### config.mk
export PLATFORM = asap7
export DESIGN_NAME = axi4_lite_master_rw
export DESIGN_NICKNAME = d
export VERILOG_FILES = /design/src/rtl/axi4_lite_master_rw.sv
export SDC_FILE = /design/constraint.sdc
export NUM_CORES = 1
export LEC_CHECK = 0
export BUFFER_PORTS_ARGS = -buffer_cell BUFx2_ASAP7_75t_R
export CAP_MARGIN = 20
export CELL_PAD_IN_SITES_DETAIL_PLACEMENT = 2
export CELL_PAD_IN_SITES_GLOBAL_PLACEMENT = 2
export CORE_MARGIN = 0.75
export CORE_UTILIZATION = 27
export CORNER = WC
export DETAILED_ROUTE_END_ITERATION = 6
export GPL_ROUTABILITY_DRIVEN = 0
export PLACE_DENSITY_LB_ADDON = 0.1
export SLEW_MARGIN = 20
export SYNTH_ARGS = -nofsm -noshare
export SYNTH_HDL_FRONTEND = slang
export SYNTH_SLANG_ARGS = --single-unit
### constraint.sdc
# times in ps, capacitances in fF
create_clock -name clk -period 390 [get_ports clk]
set_input_delay 19.5 -clock clk [delete_from_list [all_inputs] [get_ports clk]]
set_output_delay 19.5 -clock clk [all_outputs]
set_load 5 [all_outputs]
### src/rtl/axi4_lite_master_rw.sv
// axi4_lite_master_rw: single-outstanding AXI4-Lite master.
// Turns one valid/ready command into one read or write transaction.
module axi4_lite_master_rw #(
    parameter int C_ADDR_WIDTH = 12,
    // Only 32 and 64 are supported.
    parameter int C_AXI_WIDTH  = 32
) (
    input  logic                      clk,
    input  logic                      rst_n,
    input  logic                      cmd_valid,
    output logic                      cmd_ready,
    input  logic                      cmd_write,
    input  logic [C_ADDR_WIDTH-1:0]   cmd_addr,
    input  logic [C_AXI_WIDTH-1:0]    cmd_wdata,
    input  logic [C_AXI_WIDTH/8-1:0]  cmd_wstrb,
    output logic                      rsp_valid,
    input  logic                      rsp_ready,
    output logic                      rsp_write,
    output logic [1:0]                rsp_resp,
    output logic [C_AXI_WIDTH-1:0]    rsp_rdata,
    output logic [C_ADDR_WIDTH-1:0]   m_axi_awaddr,
    output logic [2:0]                m_axi_awprot,
    output logic                      m_axi_awvalid,
    input  logic                      m_axi_awready,
    output logic [C_AXI_WIDTH-1:0]    m_axi_wdata,
    output logic [C_AXI_WIDTH/8-1:0]  m_axi_wstrb,
    output logic                      m_axi_wvalid,
    input  logic                      m_axi_wready,
    input  logic [1:0]                m_axi_bresp,
    input  logic                      m_axi_bvalid,
    output logic                      m_axi_bready,
    output logic [C_ADDR_WIDTH-1:0]   m_axi_araddr,
    output logic [2:0]                m_axi_arprot,
    output logic                      m_axi_arvalid,
    input  logic                      m_axi_arready,
    input  logic [C_AXI_WIDTH-1:0]    m_axi_rdata,
    input  logic [1:0]                m_axi_rresp,
    input  logic                      m_axi_rvalid,
    output logic                      m_axi_rready
);

    localparam int LSB = $clog2(C_AXI_WIDTH / 8);

    typedef enum logic [2:0] {
        IDLE,
        WRITE,
        WRITE_RESP,
        READ_ADDR,
        READ_DATA,
        RESPOND
    } state_t;

    state_t                     state;
    logic [C_ADDR_WIDTH-1:0]    addr_q;
    logic [C_AXI_WIDTH-1:0]     wdata_q;
    logic [C_AXI_WIDTH/8-1:0]   wstrb_q;
    logic                       misaligned;
    logic                       aw_fin;
    logic                       w_fin;

    // A valid that is already low in WRITE means its handshake is done.
    assign misaligned = (cmd_addr[LSB-1:0] != '0);
    assign aw_fin     = !m_axi_awvalid || m_axi_awready;
    assign w_fin      = !m_axi_wvalid || m_axi_wready;

    assign cmd_ready    = (state == IDLE) && rst_n;
    assign m_axi_awaddr = addr_q;
    assign m_axi_araddr = addr_q;
    assign m_axi_awprot = 3'b000;
    assign m_axi_arprot = 3'b000;
    assign m_axi_wdata  = wdata_q;
    assign m_axi_wstrb  = wstrb_q;

    // Transaction FSM with registered AXI and response outputs.
    always_ff @(posedge clk) begin
        if (!rst_n) begin
            state         <= IDLE;
            addr_q        <= '0;
            wdata_q       <= '0;
            wstrb_q       <= '0;
            m_axi_awvalid <= 1'b0;
            m_axi_wvalid  <= 1'b0;
            m_axi_bready  <= 1'b0;
            m_axi_arvalid <= 1'b0;
            m_axi_rready  <= 1'b0;
            rsp_valid     <= 1'b0;
            rsp_write     <= 1'b0;
            rsp_resp      <= 2'b00;
            rsp_rdata     <= '0;
        end else begin
            case (state)
                IDLE: begin
                    if (cmd_valid) begin
                        addr_q  <= cmd_addr;
                        wdata_q <= cmd_wdata;
                        wstrb_q <= cmd_wstrb;
                        if (misaligned) begin
                            rsp_valid <= 1'b1;
                            rsp_write <= cmd_write;
                            rsp_resp  <= 2'b10;
                            rsp_rdata <= '0;
                            state     <= RESPOND;
                        end else if (cmd_write) begin
                            m_axi_awvalid <= 1'b1;
                            m_axi_wvalid  <= 1'b1;
                            m_axi_bready  <= 1'b1;
                            state         <= WRITE;
                        end else begin
                            m_axi_arvalid <= 1'b1;
                            state         <= READ_ADDR;
                        end
                    end
                end
                WRITE: begin
                    if (m_axi_awready) m_axi_awvalid <= 1'b0;
                    if (m_axi_wready)  m_axi_wvalid  <= 1'b0;
                    if (aw_fin && w_fin) begin
                        if (m_axi_bvalid) begin
                            m_axi_bready <= 1'b0;
                            rsp_valid    <= 1'b1;
                            rsp_write    <= 1'b1;
                            rsp_resp     <= m_axi_bresp;
                            rsp_rdata    <= '0;
                            state        <= RESPOND;
                        end else begin
                            state <= WRITE_RESP;
                        end
                    end
                end
                WRITE_RESP: begin
                    if (m_axi_bvalid) begin
                        m_axi_bready <= 1'b0;
                        rsp_valid    <= 1'b1;
                        rsp_write    <= 1'b1;
                        rsp_resp     <= m_axi_bresp;
                        rsp_rdata    <= '0;
                        state        <= RESPOND;
                    end
                end
                READ_ADDR: begin
                    if (m_axi_arready) begin
                        m_axi_arvalid <= 1'b0;
                        m_axi_rready  <= 1'b1;
                        state         <= READ_DATA;
                    end
                end
                READ_DATA: begin
                    if (m_axi_rvalid) begin
                        m_axi_rready <= 1'b0;
                        rsp_valid    <= 1'b1;
                        rsp_write    <= 1'b0;
                        rsp_resp     <= m_axi_rresp;
                        rsp_rdata    <= m_axi_rresp[1] ? '0 : m_axi_rdata;
                        state        <= RESPOND;
                    end
                end
                RESPOND: begin
                    if (rsp_ready) begin
                        rsp_valid <= 1'b0;
                        state     <= IDLE;
                    end
                end
                default: state <= IDLE;
            endcase
        end
    end

endmodule

==> results.yml, run 1 <==
run_status:
  status: "complete, but fails checks"
  failed_checks: "setup timing"
synth:
  yosysWarnings: 1
  syn_inst: 577
  syn_avg_cell_area_um2: 0.117
  ys_types: 33
  ys_seq_area_share_pct: 39.8
  syn_area_um2: 67.4
  ys_ff_latch: 92
finish:
  drive_above_1_share_pct: 63.9
  layout_common_cells: "BUFx2 (385), INVx1 (96), DFFHQNx1 (92)"
  regArea_um2: 26.8
  diodes: 0
  nets: 1009
  utilization_pct: 40.4
  design_area_um2: 99.8
  final_common_cell: "BUFx2"
  nFillCells: 1661
  syn2layout_area_growth_pct: 48.0
  multi_input_area_um2: 27.9
  stdcell_count: 1036
sta:
  hold_viol: 0
  tightest_slew_ps: 178
  fin_crit_sh_pct: 112
  setup_viol: 41
  skew_ps: 6.94
  fmax_mhz: 2280
  slew_headroom_pct: 44.3
  final.setup.worst_slack_ps: -48.5
  report.final.slew_viol_count: 0
  rsz0062_at_grt: "true"
  min_period_ps: 438
hold_path:
  holdCritStartpoint: "cmd_write"
  holdCritPathClass: "input pin to flip-flop"
power_and_ir_drop:
  internal-power_uw: 723
  combPwrFrac_pct: 58.6
  p_leak_nw: 1390
  ir_drop_v: 0.00295
  powerDensity_nw_per_um2: 11800
  p_clk_share_pct: 14.2
  finalPower_mw: 1.17
  power_frac_seq_pct: 27.3
  p_switching_uw: 450
  swShare_pct: 38.3
global_route:
  grt_start_max_net_pins: 52
  grt_pass1_vias: 6669
  grt_usage_pct: 8.24
  grt_pass1_wl_um: 3210
  gr-total-overflow: 0
detailed_routing:
  wl_m3_um: 1030
  top_layer: "M5"
  drt-initial-drc-count: 89
  m2_length_um: 816
  drtPass1Iterations: 3
  drc: 0
  routed_via_density: 5.96
  route.m4.wl_um: 136
  num_vias: 6174
  detail-route-antenna-nets: 0
  routedWlPerCell_um: 2.01
  routed_wl_um: 2090
critical_path:
  worstSetupStartpointType: "flip-flop"
  cp.required_ps: 467
  crit_top_cell: "BUFx6f"
  cp-startpoint: "state[1]"
  crit_chain: "BUFx3, BUFx6f, XNOR2x1, OR3x1, AND4x2, BUFx6f, AND3x1, AO21x1"
  path_max_fanout: 8
  end_kind: "flip-flop"
  arrival_ps: 516
  r2r-start: "state[1]"
  timing_worst_setup_path_type: "flip-flop to flip-flop"
  max_stage_delay_ps: 94
  cp_slowest_cell: "DFFHQNx1"
floorplanning:
  rows: 58
  die_y_um: 17.3
  pin_count: 202
  start_util_pct: 27.3
  core_area_um2: 247
  fp.dieW_um: 17.3
  die-area_um2: 299
cts:
  clk_latency_ps: 96
  path_clk_slew_ps: 43
  cts_root_buf: "BUFx4"
  max-clock-path-buffers: 2
  clock_sinks: 92
  htreeDepth: 3
  numCtsBuffers: 9
  cts_tree: "built"
flow_run:
  maxCapViolations: 0
placed_design:
  place_area_um2: 80.7
  dp.cells: 826
  io_buffer_count: 195
  dp_hpwl_um: 1320
[synth_stat cells, drive strengths merged]
master  count  share of area (%)
AND2       36                4.7
OAI21       2               0.35
OA211      54                9.3
DFFHQN     92                 40
TIELO       1              0.065
AND4        5               0.76
AO221       3               0.65
OR4         1               0.15
AND3       43                5.8
NOR2       11                1.4
AO32        1               0.17
AOI211      1               0.26
INV        98                6.4
OA221       1               0.35
AO21       85                 12
AOI221      1               0.30
NAND2       9                1.3
NOR3        2               0.67
BUF       111                 13
OR3         7               0.91
XNOR2       1               0.26
AO211       1               0.35
OR2         1               0.13
AO33        1               0.22
OA21        8                1.2
OA22        1               0.22
[what timing repair did]
action                                 CTS  global route
hold buffers                           164             1
pin swaps                                6            37
endpoints found under the hold margin   82             1
setup endpoints to repair               85            49
gates resized for setup                 33            43
cloned                                   3             5
setup buffers                            8            13
[layer usage]
metal  vias up  track usage (%)
M7           -                0
M6           0                0
M5           0             3.12
M4         115             2.65
M3         303             17.6
M2        3270             16.6
M1        2486                -
[registers in the layout, summed over array words and instances (netlist names)]
signal         count
m_axi_wdata       32
rsp_rdata         32
m_axi_araddr      12
m_axi_wstrb        4
state              3
rsp_resp           2
m_axi_arvalid      1
m_axi_awvalid      1
m_axi_bready       1
m_axi_rready       1
m_axi_wvalid       1
rsp_valid          1
rsp_write          1
[stage by stage]
step	TNS (ps)	setup WS (ps)	hold WS, ps
after floorplan	-494	-19.5	43.5
after global placement	-809	-21.3	68.0
after detailed placement	-1176	-29.5	70.5
after CTS	-1625	-45.5	0.215
after global routing	-2504	-68.9	5.81
final	-1671	-48.5	7.03
[power by group through the flow]
stage / logic, mW / clock network (mW) / registers (mW)
2_1_floorplan: 0.469 / 0 / 0.329
3_3_place_gp: 0.547 / 0 / 0.332
3_5_place_dp: 0.552 / 0 / 0.333
4_1_cts: 0.625 / 0.170 / 0.321
5_1_grt: 0.722 / 0.176 / 0.323
6_report: 0.688 / 0.166 / 0.320
[cell type report]
cell class              instances  share of cell area, %
multi-input cells             275                   28.0
tie cells                       6                  0.263
flip-flops and latches         92                   26.9
inverters                      98                   4.37
clock inverters                 2                  0.205
repair buffers                433                   34.7
clock buffers                  14                   2.15
well taps                     116                   3.39
[cell families (layout without fill, tap and decap cells)]
logic type	after synthesis	after routing	share of synthesized area, %
buffers and inverters	209	547	19.1
AO/OA/AOI/OAI	159	159	25.0
AND/OR/NAND/NOR	115	115	15.7
flip-flops	92	92	39.8
other	1	6	0.0649
XOR/XNOR	1	1	0.260
[critical path, delay by kind of cell, from the launching register on]
| kind | cells | cell delay [ps] |
|---|---|---|
| AND/OR/NAND/NOR | 3 | 153 |
| buffers and inverters | 3 | 114 |
| flip-flops | 1 | 94 |
| XOR/XNOR | 1 | 33 |
| AO/OA/AOI/OAI | 1 | 24 |
[worst paths after layout]
| kind | endpoint | slack, ps | cells past startpoint |
|---|---|---|---|
| worst max register to register | rsp_rdata[18] | -48 | 8 |
| worst max-delay path | rsp_rdata[18] | -48 | 8 |
| worst min register to register | m_axi_bready | 103 | 2 |
| worst min-delay path | m_axi_arvalid | 7 | 4 |
Power figures use the tool's default switching activity.
==> run 2: changes to the inputs <==
--- a/config.mk
+++ b/config.mk
@@ -9,12 +9,14 @@
 export CAP_MARGIN = 20
 export CELL_PAD_IN_SITES_DETAIL_PLACEMENT = 2
 export CELL_PAD_IN_SITES_GLOBAL_PLACEMENT = 2
+export CORE_ASPECT_RATIO = 1.1
 export CORE_MARGIN = 0.75
 export CORE_UTILIZATION = 27
 export CORNER = WC
 export DETAILED_ROUTE_END_ITERATION = 6
 export GPL_ROUTABILITY_DRIVEN = 0
 export PLACE_DENSITY_LB_ADDON = 0.1
+export REMOVE_ABC_BUFFERS = 1
 export SLEW_MARGIN = 20
 export SYNTH_ARGS = -nofsm -noshare
 export SYNTH_HDL_FRONTEND = slang
==> run 2 against run 1 <==
Against the previous run: the flow still finishes with violations (setup timing); first-iteration DRC count grew 22%; cell area is essentially flat; routed wire length grew 6.8%; clock skew grew 1.4 ps; largest cell class unchanged; highest routed layer unchanged.
==> results.yml, run 2 (synthesis gave the netlist of run 1 again) <==
sta:
  rsz0062_at_grt: "true"
  final.setup.worst_slack_ps: -37.9
  setup_viol: 38
  tns_ps: -1175
  fin_crit_sh_pct: 110
  skew_ps: 8.36
  min_period_ps: 428
  tightest_slew_ps: 142
  slew_headroom_pct: 55.6
  report.final.slew_viol_count: 0
  fmax_mhz: 2340
  hold_viol: 0
hold_path:
  holdCritPathClass: "input pin to flip-flop"
flow_run:
  maxCapViolations: 0
critical_path:
  arrival_ps: 506
  path_max_fanout: 12
  r2r_slack_ps: -38
  worstSetupStartpointType: "flip-flop"
  cp.required_ps: 468
  end_kind: "flip-flop"
  timing_worst_setup_path_type: "flip-flop to flip-flop"
finish:
  nFillCells: 1696
  diodes: 0
  regArea_um2: 26.8
  layout_common_cells: "BUFx2 (389), INVx1 (96), DFFHQNx1 (92)"
  syn2layout_area_growth_pct: 48.1
  nets: 1012
  drive_above_1_share_pct: 64.0
  final_common_cell: "BUFx2"
  multi_input_area_um2: 28.0
  utilization_pct: 40.4
cts:
  path_clk_slew_ps: 50
  htreeDepth: 3
  cts_tree: "built"
  clock_sinks: 92
  numCtsBuffers: 9
  cts_root_buf: "BUFx4"
  max-clock-path-buffers: 2
  clk_latency_ps: 100
floorplanning:
  core_area_um2: 247
  rows: 61
  start_util_pct: 27.3
  die-area_um2: 299
  pin_count: 202
  die_y_um: 18.1
  fp.dieW_um: 16.6
power_and_ir_drop:
  power_frac_seq_pct: 28.0
  ir_drop_v: 0.00282
  powerDensity_nw_per_um2: 11400
  p_switching_uw: 459
  swShare_pct: 40.1
  combPwrFrac_pct: 59.5
  finalPower_mw: 1.14
  internal-power_uw: 683
  p_leak_nw: 1380
  p_clk_share_pct: 12.5
detailed_routing:
  m2_length_um: 862
  detail-route-antenna-nets: 0
  route.m4.wl_um: 144
  num_vias: 6248
  drc: 0
  wl_m3_um: 1130
  drt-initial-drc-count: 109
  routedWlPerCell_um: 2.13
  drtPass1Iterations: 4
  routed_via_density: 5.98
  routed_wl_um: 2230
  top_layer: "M5"
placed_design:
  dp_hpwl_um: 1430
  io_buffer_count: 195
global_route:
  grt_pass1_vias: 6649
  gr-total-overflow: 0
  grt_start_max_net_pins: 52
  grt_pass1_wl_um: 3380
  grt_usage_pct: 8.96
run_status:
  status: "complete, but fails checks"
  failed_checks: "setup timing"
[run 2: cell types whose count changed in the layout (fill, tap and decap cells not counted), sizes merged]
cell     previous run  this run
CKINVDC             0         2
INV               100       101
[run 2: what timing repair did]
action / CTS / global route
resized for setup: 49 / 22
pin swaps: 10 / 8
hold buffers: 171 / 0
setup buffers: 6 / 10
hold endpoints to repair: 83 / 0
cloned: 6 / 2
endpoints found under the setup margin: 75 / 44
[run 2: cell type report]
cell class	count	share of cell area, %
clock buffer	11	1.24
clock inverter	5	1.05
timing repair buffer	436	34.6
tap	122	3.56
inverter	98	4.37
tie	6	0.263
sequential	92	26.9
multi-input combinational	275	28.0
[run 2: power by group through the flow]
stage | registers, mW | clock network, mW | logic (mW)
2_1_floorplan | 0.338 | 0 | 0.358
3_5_place_dp | 0.332 | 0 | 0.561
5_1_grt | 0.323 | 0.151 | 0.713
6_report | 0.320 | 0.143 | 0.680
3_3_place_gp | 0.332 | 0 | 0.556
4_1_cts | 0.320 | 0.146 | 0.643
[run 2: routing by layer]
metal	track usage, %	vias up
M1	-	2493
M2	17.8	3339
M3	19.7	305
M4	2.96	111
M5	2.94	0
M6	0	0
M7	0	-
[run 2: path summary, 6_finish.rpt]
path / startpoint / endpoint / depth (start not counted)
worst max-delay path: state[0] / rsp_rdata[7] / 8
worst min-delay path: rst_n / m_axi_wdata[7] / 2
worst max register to register: state[0] / rsp_rdata[7] / 8
worst min register to register: rsp_write / rsp_write / 2
[run 2: stage by stage]
step | cells | hold slack [ps] | setup WS (ps) | instance area (µm²)
global route | 1045 | 0.0421 | -49.1 | 99.8
CTS | 1035 | 0.452 | -45.7 | 98.2
detailed placement | 837 | 69.5 | -30.6 | 81.2
finish | 1045 | 2.64 | -37.9 | 99.8
global placement | 837 | 68.0 | -23.2 | 81.2
floorplan | 471 | 24.5 | -256 | 59.0
[run 2: worst max-delay path: stages, from the launching register on]
cell and delay [ps]:
DFFHQNx1 90, BUFx3 34, BUFx6f 26, XNOR2x1 33, OR3x1 34, AND4x2 73, BUFx6f 44, AND3x1 40
AO21x2 25
==> run 3: changes to the inputs <==
--- a/config.mk
+++ b/config.mk
@@ -15,7 +15,7 @@
 export CORNER = WC
 export DETAILED_ROUTE_END_ITERATION = 6
 export GPL_ROUTABILITY_DRIVEN = 0
-export PLACE_DENSITY_LB_ADDON = 0.1
+export PLACE_DENSITY_LB_ADDON = 0.12
 export REMOVE_ABC_BUFFERS = 1
 export SLEW_MARGIN = 20
 export SYNTH_ARGS = -nofsm -noshare
==> run 3 against run 2 <==
Against the previous run: the run still ends with setup timing unresolved; sequential power barely moved; sequential share of layout area fell by 0.090 points; first-iteration DRC count down 17%; power increased by 2.5%; clock power shrank 5%; combinational power up 5.0%; via count fell by 0.18%; non-clock buffer count fell by 3; sequential cell count unchanged; critical endpoint is now rsp_rdata[22]; largest cell class unchanged; largest power group unchanged.
==> results.yml, run 3 (synthesis gave the netlist of run 1 again) <==
critical_path:
  r2r-end: "rsp_rdata[22]"
  crit_top_cell: "BUFx6f"
  cp_slowest_cell: "DFFHQNx1"
  end_kind: "flip-flop"
  r2r-start: "state[0]"
  worstSetupStartpointType: "flip-flop"
  rr_worst_depth: 9
  critPathBufInv: 4
  max_stage_delay_ps: 88
  path_max_fanout: 5
  cp_top_family: "simple AND/OR/NAND/NOR gates"
  arrival_ps: 509
  r2r_slack_ps: -39
  timing_worst_setup_path_type: "flip-flop to flip-flop"
  cp.required_ps: 470
  crit_chain: "BUFx6f, BUFx12f, XNOR2x1, OR3x1, AND4x2, BUFx6f, BUFx6f, AND3x1, AO21x2"
sta:
  final.setup.worst_slack_ps: -38.5
  tns_ps: -1136
  report.final.slew_viol_count: 0
  tightest_slew_ps: 157
  min_period_ps: 429
  skew_ps: 8.26
  fin_crit_sh_pct: 110
  whs_ps: 7.51
  setup_viol: 39
  rsz0062_at_grt: "true"
  fmax_mhz: 2330
  slew_headroom_pct: 50.9
  hold_viol: 0
cts:
  clk_latency_ps: 99
  cts_tree: "built"
  htreeDepth: 3
  max-clock-path-buffers: 2
  clock_sinks: 92
  numCtsBuffers: 9
  path_clk_slew_ps: 49
  cts_root_buf: "BUFx4"
detailed_routing:
  drt-initial-drc-count: 91
  routed_via_density: 5.99
  routed_wl_um: 2240
  routedWlPerCell_um: 2.15
  drtPass1Iterations: 4
  detail-route-antenna-nets: 0
  num_vias: 6237
  drc: 0
floorplanning:
  die_y_um: 18.1
  pin_count: 202
  start_util_pct: 27.3
  fp.dieW_um: 16.6
  core_area_um2: 247
  die-area_um2: 299
  rows: 61
global_route:
  grt_usage_pct: 8.53
  grt_pass1_vias: 6532
  m3_usage_pct: 18.0
  m2_usage_pct: 17.9
  grtUsagem4_pct: 3.53
  grt_pass1_wl_um: 3290
  gr-total-overflow: 0
  grt_start_max_net_pins: 43
  grt-busiest-layer: "M3"
hold_path:
  holdPathEnd: "m_axi_wvalid"
  hold_depth: 5
  holdCritStartpoint: "m_axi_wready"
  holdCritPathClass: "input pin to flip-flop"
placed_design:
  dp_hpwl_um: 1370
  place_area_um2: 80.4
  io_buffer_count: 195
flow_run:
  maxCapViolations: 0
power_and_ir_drop:
  ir_drop_v: 0.00300
  finalPower_mw: 1.17
  powerDensity_nw_per_um2: 11700
  p_leak_nw: 1390
finish:
  final_common_cell: "BUFx2"
  diodes: 0
  layout_common_cells: "BUFx2 (391), INVx1 (96), DFFHQNx1 (92)"
  drive_above_1_share_pct: 64.0
  design_area_um2: 100
  syn2layout_area_growth_pct: 48.6
  multi_input_area_um2: 28.0
  regArea_um2: 26.8
  nFillCells: 1671
  nets: 1009
  utilization_pct: 40.5
run_status:
  status: "complete, but fails checks"
  failed_checks: "setup timing"
run 3: changes by cell type in the layout (fill, tap and decap cells not counted), moves of 2 or more:
cell,change
INVx6,-2
CKINVDCx6p67,-2
BUFx2,+2
BUFx3,-9
BUFx12f,+5
BUFx6f,-2
BUFx10,+2
run 3: worst max path at each step:
stage	startpoint	to	slack, ps	cells after the start
CTS	state[0]	cmd_ready	-27	6
floorplan	state[1]	rsp_resp[1]	-256	5
global route	state[1]	rsp_rdata[10]	-49	7
detailed placement	state[1]	rsp_resp[1]	-34	7
global placement	state[1]	rsp_resp[1]	-23	7
finish	state[0]	rsp_rdata[22]	-39	9
run 3: what timing repair did:
action	4_1_cts	5_1_grt
setup buffers	7	16
hold buffers	168	0
setup endpoints to repair	60	87
endpoints found under the hold margin	87	0
pin swaps	6	6
resized for setup	33	43
cloned	4	8
run 3: worst reg2reg max path: stages, from the launching register on:
cell	delay [ps]
DFFHQNx1	88
BUFx6f	34
BUFx12f	26
XNOR2x1	34
OR3x1	34
AND4x2	68
BUFx6f	37
BUFx6f	28
AND3x1	36
AO21x2	24
run 3: area by class of cell:
class                           count  area share (%)
Timing Repair Buffer              433            35.2
Multi-Input combinational cell    275            28.0
Sequential cell                    92            26.8
Tap cell                          122            3.55
Clock inverter                      5           0.713
Inverter                           98            4.34
Tie cell                            6           0.262
Clock buffer                       11            1.24
run 3: routing by layer:
| layer | up-vias | wire (µm) |
|---|---|---|
| M4 | 97 | 162 |
| M5 | 0 | 55 |
| M7 | - | 0 |
| M6 | 0 | 0 |
| M3 | 301 | 1140 |
| M2 | 3352 | 885 |
| M1 | 2487 | - |
run 3: report_power, final:
group          total, mW  internal [mW]  switching [mW]
Sequential         0.321          0.304          0.0170
Combinational      0.714          0.351           0.362
Clock              0.136         0.0516          0.0843
run 3: through the flow:
| stage | setup slack (ps) | instances |
|---|---|---|
| 6_report | -38.5 | 1042 |
| 5_1_grt | -49.1 | 1042 |
| 4_1_cts | -26.7 | 1020 |
| 3_5_place_dp | -34.2 | 825 |
| 3_3_place_gp | -22.7 | 825 |
| 2_1_floorplan | -256 | 471 |
